===== src/rtl/st_packet_arbiter_pkg.sv =====
// Shared defaults, FSM encodings and the grant index type for the packet arbiter.
// The index type is sized for the largest supported requester count (8).
package st_packet_arbiter_pkg;

    localparam int DEF_NUM_REQ     = 2;
    localparam int DEF_DATA_WIDTH  = 32;
    localparam int DEF_EMPTY_WIDTH = 2;
    localparam int DEF_CNT_WIDTH   = 16;
    localparam int MAX_REQ         = 8;
    localparam int IDX_W           = $clog2(MAX_REQ);

    typedef logic [IDX_W-1:0] req_idx_t;

    localparam logic [0:0] ST_IDLE   = 1'b0;
    localparam logic [0:0] ST_LOCKED = 1'b1;

endpackage


===== src/rtl/st_packet_arbiter_skid_buffer.sv =====
// Two-entry stream buffer with a registered ready: in_ready never depends
// combinationally on out_ready, and out_* hold steady while stalled.
module st_skid_buffer
    import st_packet_arbiter_pkg::*;
#(
    parameter int WIDTH = DEF_DATA_WIDTH + DEF_EMPTY_WIDTH + 2
) (
    input  logic             clk,
    input  logic             rst,
    input  logic [WIDTH-1:0] in_payload,
    input  logic             in_valid,
    output logic             in_ready,
    output logic [WIDTH-1:0] out_payload,
    output logic             out_valid,
    input  logic             out_ready
);

    logic             skid_valid;
    logic             skid_next;
    logic             accept;
    logic             load_out;
    logic [WIDTH-1:0] skid_payload;

    assign accept   = in_valid && in_ready;
    assign load_out = out_ready || !out_valid;

    // in_ready is only high while the skid slot is empty, so a drain and an
    // accept never coincide.
    always_comb begin
        skid_next = skid_valid;
        if (load_out) begin
            skid_next = 1'b0;
        end else if (accept) begin
            skid_next = 1'b1;
        end
    end

    always_ff @(posedge clk or posedge rst) begin
        if (rst) begin
            in_ready    <= 1'b0;
            out_valid   <= 1'b0;
            skid_valid  <= 1'b0;
            out_payload <= '0;
        end else begin
            skid_valid <= skid_next;
            in_ready   <= !skid_next;
            if (load_out) begin
                if (skid_valid) begin
                    out_payload <= skid_payload;
                    out_valid   <= 1'b1;
                end else if (accept) begin
                    out_payload <= in_payload;
                    out_valid   <= 1'b1;
                end else begin
                    out_valid <= 1'b0;
                end
            end
        end
    end

    always_ff @(posedge clk) begin
        if (accept && !load_out) begin
            skid_payload <= in_payload;
        end
    end

endmodule


===== src/rtl/st_packet_arbiter.sv =====
// Packet-level round-robin arbiter: one Avalon-ST output shared by NUM_REQ
// sources, grant locked SOP..EOP, orphan beats flushed, per-source EOP counters.
module st_packet_arbiter
    import st_packet_arbiter_pkg::*;
#(
    parameter int NUM_REQ     = DEF_NUM_REQ,
    parameter int DATA_WIDTH  = DEF_DATA_WIDTH,
    parameter int EMPTY_WIDTH = DEF_EMPTY_WIDTH,
    parameter int CNT_WIDTH   = DEF_CNT_WIDTH
) (
    input  logic                           clk,
    input  logic                           rst,
    input  logic [NUM_REQ*DATA_WIDTH-1:0]  in_data,
    input  logic [NUM_REQ*EMPTY_WIDTH-1:0] in_empty,
    input  logic [NUM_REQ-1:0]             in_valid,
    input  logic [NUM_REQ-1:0]             in_sop,
    input  logic [NUM_REQ-1:0]             in_eop,
    output logic [NUM_REQ-1:0]             in_ready,
    output logic [DATA_WIDTH-1:0]          out_data,
    output logic [EMPTY_WIDTH-1:0]         out_empty,
    output logic                           out_valid,
    output logic                           out_sop,
    output logic                           out_eop,
    input  logic                           out_ready,
    input  logic [NUM_REQ-1:0]             req_enable,
    output logic [NUM_REQ-1:0]             grant,
    output logic [NUM_REQ*CNT_WIDTH-1:0]   pkt_count,
    output logic                           orphan_drop
);

    localparam int PW = DATA_WIDTH + EMPTY_WIDTH + 2;

    logic [0:0]             state;
    req_idx_t               gidx;
    req_idx_t               last_grant;
    req_idx_t               win_idx;
    logic                   win_found;
    logic                   run;
    logic [NUM_REQ-1:0]     cand;
    logic                   sel_valid;
    logic                   sel_sop;
    logic                   sel_eop;
    logic [DATA_WIDTH-1:0]  sel_data;
    logic [EMPTY_WIDTH-1:0] sel_empty;
    logic                   skid_in_ready;
    logic                   skid_in_valid;
    logic [PW-1:0]          skid_out;
    logic                   acc_eop;
    logic [CNT_WIDTH-1:0]   cnt [NUM_REQ];

    assign cand = in_valid & in_sop & req_enable;

    // First candidate at or after last_grant+1, wrapping modulo NUM_REQ.
    always_comb begin
        win_found = 1'b0;
        win_idx   = '0;
        for (int k = 0; k < NUM_REQ; k++) begin
            for (int i = 0; i < NUM_REQ; i++) begin
                if (!win_found && cand[i] && i == (int'(last_grant) + 1 + k) % NUM_REQ) begin
                    win_found = 1'b1;
                    win_idx   = req_idx_t'(i);
                end
            end
        end
    end

    always_comb begin
        sel_valid = 1'b0;
        sel_sop   = 1'b0;
        sel_eop   = 1'b0;
        sel_data  = '0;
        sel_empty = '0;
        for (int i = 0; i < NUM_REQ; i++) begin
            if (req_idx_t'(i) == gidx) begin
                sel_valid = in_valid[i];
                sel_sop   = in_sop[i];
                sel_eop   = in_eop[i];
                sel_data  = in_data[i*DATA_WIDTH +: DATA_WIDTH];
                sel_empty = in_empty[i*EMPTY_WIDTH +: EMPTY_WIDTH];
            end
        end
    end

    assign skid_in_valid = (state == ST_LOCKED) && sel_valid;
    assign acc_eop       = skid_in_valid && skid_in_ready && sel_eop;

    // In IDLE only enabled non-SOP beats are taken, and they are thrown away;
    // run keeps every ready low until the first clock after reset.
    always_comb begin
        in_ready = '0;
        for (int i = 0; i < NUM_REQ; i++) begin
            if (state == ST_LOCKED) begin
                in_ready[i] = grant[i] && skid_in_ready;
            end else begin
                in_ready[i] = run && req_enable[i] && !in_sop[i];
            end
        end
    end

    assign orphan_drop = (state == ST_IDLE) && run && |(in_valid & ~in_sop & req_enable);

    always_ff @(posedge clk or posedge rst) begin
        if (rst) begin
            state      <= ST_IDLE;
            gidx       <= '0;
            grant      <= '0;
            last_grant <= req_idx_t'(NUM_REQ - 1);
            run        <= 1'b0;
        end else begin
            run <= 1'b1;
            case (state)
                ST_IDLE: begin
                    if (win_found) begin
                        state <= ST_LOCKED;
                        gidx  <= win_idx;
                        grant <= NUM_REQ'(1) << win_idx;
                    end
                end
                default: begin
                    if (acc_eop) begin
                        state      <= ST_IDLE;
                        grant      <= '0;
                        last_grant <= gidx;
                    end
                end
            endcase
        end
    end

    always_ff @(posedge clk or posedge rst) begin
        if (rst) begin
            for (int i = 0; i < NUM_REQ; i++) begin
                cnt[i] <= '0;
            end
        end else begin
            for (int i = 0; i < NUM_REQ; i++) begin
                if (acc_eop && grant[i]) begin
                    cnt[i] <= cnt[i] + 1'b1;
                end
            end
        end
    end

    always_comb begin
        pkt_count = '0;
        for (int i = 0; i < NUM_REQ; i++) begin
            pkt_count[i*CNT_WIDTH +: CNT_WIDTH] = cnt[i];
        end
    end

    st_skid_buffer #(
        .WIDTH(PW)
    ) u_skid (
        .clk        (clk),
        .rst        (rst),
        .in_payload ({sel_data, sel_empty, sel_sop, sel_eop}),
        .in_valid   (skid_in_valid),
        .in_ready   (skid_in_ready),
        .out_payload(skid_out),
        .out_valid  (out_valid),
        .out_ready  (out_ready)
    );

    assign {out_data, out_empty, out_sop, out_eop} = skid_out;

endmodule


===== config.mk =====
export PLATFORM = asap7
export DESIGN_NAME = st_packet_arbiter
export DESIGN_NICKNAME = d
export VERILOG_FILES = /design/src/rtl/st_packet_arbiter_pkg.sv /design/src/rtl/st_packet_arbiter_skid_buffer.sv /design/src/rtl/st_packet_arbiter.sv
export SDC_FILE = /design/constraint.sdc
export NUM_CORES = 1
export LEC_CHECK = 0
export ABC_AREA = 1
export BUFFER_PORTS_ARGS = -buffer_cell BUFx2_ASAP7_75t_R
export CAP_MARGIN = 20
export CORE_ASPECT_RATIO = 1.5
export CORE_MARGIN = 1.2
export CORE_UTILIZATION = 40
export CORNER = TC
export DETAILED_ROUTE_END_ITERATION = 6
export SETUP_SLACK_MARGIN = 40.0
export SLEW_MARGIN = 20
export SYNTH_ARGS = -nofsm -noshare
export SYNTH_HDL_FRONTEND = slang
export SYNTH_SLANG_ARGS = --single-unit

===== constraint.sdc =====
# times in ps, capacitances in fF
create_clock -name clk -period 420 [get_ports clk]
set_input_delay 84 -clock clk [delete_from_list [all_inputs] [get_ports clk]]
set_output_delay 84 -clock clk [all_outputs]
set_load 2 [all_outputs]

# --- After elaboration in Yosys (flattened, before gate mapping) ---
# Index checks and enable logic that the tools add are counted.
op_classes:
  addsub: 4
  n_eq_ne: 4
  shift: 1
  muxes: 31
  n_bitwise: 8
  n_reduce_logical: 40
op_table:
  columns: ["operator", "n"]
  rows:
  - ["$mux W36", 2]
  - ["$logic_not A32 Y1", 2]
  - ["$mux W32", 2]
  - ["$add A16 B1 Y16 const B", 2]
  - ["$mux W1", 22]
  - ["$logic_and A1 B1 Y1", 21]
  - ["$mux W2", 5]
  - ["$and A2 B2 Y2", 4]
  - ["$logic_not A1 Y1", 8]
  - ["$reduce_and A2 Y1", 4]
  - ["$eq A2 B2 Y1 const A", 2]
  - ["$reduce_bool A2 Y1", 2]
  - ["$logic_not A3 Y1", 1]
  - ["$add A1 B1 Y1 const B", 2]
  - ["$and A1 B1 Y1 const A", 2]
  - ["$ne A2 B1 Y1 const B", 1]
  - ["$not A2 Y2", 1]
  - ["$reduce_or A2 Y1", 1]
  - ["$shl A1 B1 Y2 const A", 1]
  - ["$eq A1 B1 Y1 const A", 1]
  - ["$logic_or A1 B1 Y1", 1]
  - ["$not A1 Y1", 1]
word_totals:
  regBits: 113
  in_bits: 79

# --- Depth between registers and ports, before layout ---
logic_depth:
  word_depth: 20
  depth_mapped: 8
  ltp_nobuf: 8

# --- By module ---
# From an unflattened synthesis, not the netlist that was laid out.
hier_totals:
  hier_cells: 738
  area_unflattened_um2: 102.847
modules_own_cells:
  columns: ["mod", "n_inst", "cells_per_inst", "area_each_um2", "seq_area_each_um2"]
  rows:
  - ["st_skid_buffer", 1, 374, 57.635, 25.282]
  - ["st_packet_arbiter", 1, 364, 45.213, 14.405]

# --- Worst setup path before layout ---
# No wires, ideal clock.
synth_timing:
  path_type: "input to register"
  startpoint: "input in_valid[0]"
  endpoint: "register u_skid.out_payload[0]"
  arrival_time_ps: 244.4
  slack_ps: 153.9
  path_stages: 8
  path_buffers: 1
  path_cell_list: "INVx1 NAND2x1 NAND3x2 AND2x4 NOR2x2 BUFx12f NAND2x2 NAND2x2"
synth_via:
  elab_chain_len: 6
synth_rtl:
  columns: ["item", "line", "rtl"]
  rows:
  - ["from (decl)", "st_packet_arbiter.sv:15", "input logic [NUM_REQ-1:0] in_valid,"]
  - ["$mux W1 (2 in series)", "st_packet_arbiter.sv:74", "if (req_idx_t'(i) == gidx) begin"]
  - ["$logic_and A1 B1 Y1", "st_packet_arbiter.sv:84", "assign skid_in_valid = (state == ST_LOCKED) && sel_valid;"]
  - ["$logic_and A1 B1 Y1", "st_packet_arbiter_skid_buffer.sv:24", "assign accept = in_valid && in_ready;"]
  - ["$reduce_bool A2 Y1 (no line)", null, null]
  - ["$reduce_and A2 Y1 (no line)", null, null]
  - ["to (signal assigned)", "st_packet_arbiter_skid_buffer.sv:49", "out_payload <= skid_payload;"]
  - ["to (signal assigned)", "st_packet_arbiter_skid_buffer.sv:52", "out_payload <= in_payload;"]
  - ["to (decl)", "st_packet_arbiter_skid_buffer.sv:13", "output logic [WIDTH-1:0] out_payload,"]
# No other way between the ends.
# A chain may end at the register's enable or synchronous reset.

# --- Worst setup path after layout ---
layout_timing:
  startpoint: "register state"
  endpoint: "output in_ready[0]"
layout_via:
  elab_chain_len: 1
layout_rtl:
  columns: ["item", "line", "rtl"]
  rows:
  - ["from (decl)", "st_packet_arbiter.sv:33", "logic [0:0] state;"]
  - ["from (signal assigned)", "st_packet_arbiter.sv:104", "state <= ST_IDLE;"]
  - ["from (signal assigned)", "st_packet_arbiter.sv:114", "state <= ST_LOCKED;"]
  - ["from (signal assigned)", "st_packet_arbiter.sv:121", "state <= ST_IDLE;"]
  - ["$mux W1", "st_packet_arbiter.sv:92", "if (state == ST_LOCKED) begin"]
  - ["to (decl)", "st_packet_arbiter.sv:18", "output logic [NUM_REQ-1:0] in_ready,"]
# No other way between the ends.

==> impl_metrics.csv <==
group,metric,value,unit
drt,wl_m2,749,um
floorplan,dieArea,345,um^2
clock_tree,postCtsSetupRepairBufs,0,
floorplan,core,255,um^2
worst_setup_path,path_depth,4,
clock_tree,insertion_delay,84,ps
worst_setup_path,crit_path_start_kind,"flop",
worst_setup_path,arrival,275,ps
yosys,synth_cell_types,28,
global_route,grt_overflow,0,
sta,post-route-min-period,359,ps
worst_setup_path,crit_type,"flop to primary output",
yosys,synth-warning-count,1,
sta,skew,4.92,ps
sta,rsz0062_at_grt,"no",
final_layout,final_cell_mix,"BUFx2, INVx1, NOR2x1, NAND2x1, TIEHIx1",
worst_setup_path,max_stage_delay,82,ps
sta,max_freq,2.79,GHz
sta,slew_viol_final,0,
clock_tree,cts.path.max_buffers,2,
yosys,synthFlopType,"DFFASRHQNx1",
status,status,"complete, no violations",
floorplan,die-width,15.6,um
sta,max_slew_margin,48.1,%
clock_tree,clock_sinks,113,
worst_setup_path,cp_slowest_cell,"DFFASRHQNx1",
flow_run,maxCapViolCount,0,
pwr,power_density,14900,nW/um^2
yosys,synthArstFlopShare,68.1,%
final_layout,nets,1106,
worst_setup_path,crit_family,"flip-flops",
global_route,first_global_vias,6735,
clock_tree,ctsRootBufferMaster,"BUFx4",
global_route,grt_pass1_wl,3.24,mm
drt,drtAntennaViolNets,0,
clock_tree,clkTransAtPathRegs,14,ps
yosys,netlist_area,104,um^2
worst_setup_path,reg2reg_depth,8,
drt,via_per_inst,5.73,
pwr,peakVddDrop,4230,uV
sta,finalSetupViolations,0,
worst_setup_path,required,336,ps
sta,final_hold_viol_count,0,
final_layout,final_core_util,49.9,%
sta,tns,0,ps
clock_tree,htree_levels,4,
drt,via_count,6789,
yosys,synth_seq_cells,113,
drt,drtPass1Iterations,3,
final_layout,syn2layout_area_growth,22.3,%
sta,finalCritPeriodShare,85.4,%
drt,routed_wl,1.99,mm
floorplan,num_rows,72,
worst_setup_path,cp_cell_sequence,"INVx1 -> NOR2x1 -> AO32x1 -> BUFx2",
worst_setup_path,worstPathMaxFanout,4,
clock_tree,cts_tree,"built",
drt,wl_m4,147,um
worst_setup_path,cp-end-kind,"primary output",
global_route,grt_start_max_net_pins,73,
hold_path,min_path_type,"input port to async pin",
yosys,syn_inst,803,
clock_tree,cts_resized,0,
floorplan,die_height,22.2,um
floorplan,start_util,40.8,%
placed_design,io_buffer_count,152,
clock_tree,cts_made_buffers,17,
sta,worst_pin_slew,166,ps
drt,first_iter_violations,129,
final_layout,n_antenna_cell,0,
final_layout,drive_gt1_share,30.5,%
yosys,yosysSeqAreaShare,38.1,%
placed_design,dp_hpwl,1.49,mm
worst_setup_path,critPathBufInv,2,
clock_tree,cts_hold_buf,0,
pwr,totalPowerFinal,1.90,mW
yosys,syn_area_per_cell,0.130,um^2
final_layout,final_common_cell,"BUFx2",
drt,wire_per_inst,1.68,um
drt,drc,0,
placed_design,routabilityCongestion,0.544,
global_route,grt_util_all_layers,7.37,%
drt,m3WireLength,1.02,mm
pwr,p_leak,95.6,nW
floorplan,io_pins,153,
[synth_stat cells, types with 3 or more instances]
cell         instances  share of area (%)
AND3x1               4               0.34
NOR3x1               5               0.77
DFFHQNx1            36                 10
AOI21x1             35                3.9
BUFx2               24                1.7
BUFx12f              3               0.76
AO21x1              75                6.3
NAND2x2             40                5.6
BUFx3               10               0.84
NAND3x1              4               0.62
DFFASRHQNx1         77                 28
NAND2x1            102                8.6
XOR2x2              30                4.6
OAI21x1             69                7.7
AND2x2              34                2.9
NOR2x2               4               0.56
INVx1              119                5.0
NOR2x1             118                9.9
[cell type report]
| class | instances | area [um^2] |
|---|---|---|
| clock buffer | 28 | 5.74 |
| fill | 1448 | 128 |
| timing repair buffer | 168 | 13.4 |
| sequential | 113 | 39.7 |
| inverter | 120 | 5.29 |
| clock inverter | 4 | 0.292 |
| tie | 78 | 3.41 |
| multi-input combinational | 529 | 55.2 |
| tap | 144 | 4.20 |
[power by group]
| group | switching, mW | internal (mW) | total (mW) |
|---|---|---|---|
| Clock | 0.137 | 0.286 | 0.423 |
| Combinational | 0.552 | 0.376 | 0.928 |
| Sequential | 0.0765 | 0.475 | 0.551 |
[kinds of logic after synthesis]
family / count (synthesis) / share of synthesized area (%)
simple gates: 314 / 29.8
compound gates: 183 / 18.4
buf+inv: 160 / 8.74
flops: 113 / 38.1
xor+xnor: 32 / 4.93
other cells: 1 / 0.0420
[worst reg2reg max path, stage delays in order (launching register included)]
cell	delay, ps
DFFASRHQNx1	71
BUFx6f	39
NAND2x1	26
OA21x2	29
NOR2x2	19
NAND2x1	42
BUFx10	50
NAND2x1	28
OAI21x1	10
[flip-flops by register name (all words and copies together), names as in the netlist]
signal and cells:
u_skid.in_ready 1, gidx 1, pkt_count 32, state 1
grant 2, u_skid.skid_payload 36, run 1, u_skid.skid_valid 1
u_skid.out_payload 36, last_grant 1, u_skid.out_valid 1
[per-stage QoR]
step                      instances  setup WS (ps)  instance area, um^2  hold slack, ps
after floorplan                 880           41.7                  107            55.1
after global placement         1150           76.5                  121            57.0
after detailed placement       1150           75.6                  121            57.2
after CTS                      1182           57.8                  127            23.2
after global routing           1184           48.6                  127            21.8
final                          1184           61.3                  127            24.8
[path summary, 6_finish.rpt]
kind                              from                 endpoint  slack [ps]
min in group clk           in_data[60]  u_skid.skid_payload[32]          41
min reg2reg                   grant[1]                 grant[1]          57
max                              state              in_ready[0]          61
min                                rst            pkt_count[13]          25
max reg2reg                    gidx[0]             pkt_count[5]          84
max in group asynchronous          rst    u_skid.out_payload[0]         295
[metal layers]
metal / track usage, % / vias up / part of all wire [%]
M1: - / 2829 / -
M2: 14.8 / 3626 / 38
M3: 15.7 / 255 / 52
M4: 3.08 / 79 / 7.4
M5: 2.29 / 0 / 3.4
M6: 0 / 0 / 0
M7: 0 / - / 0
Power figures use the tool's default switching activity.
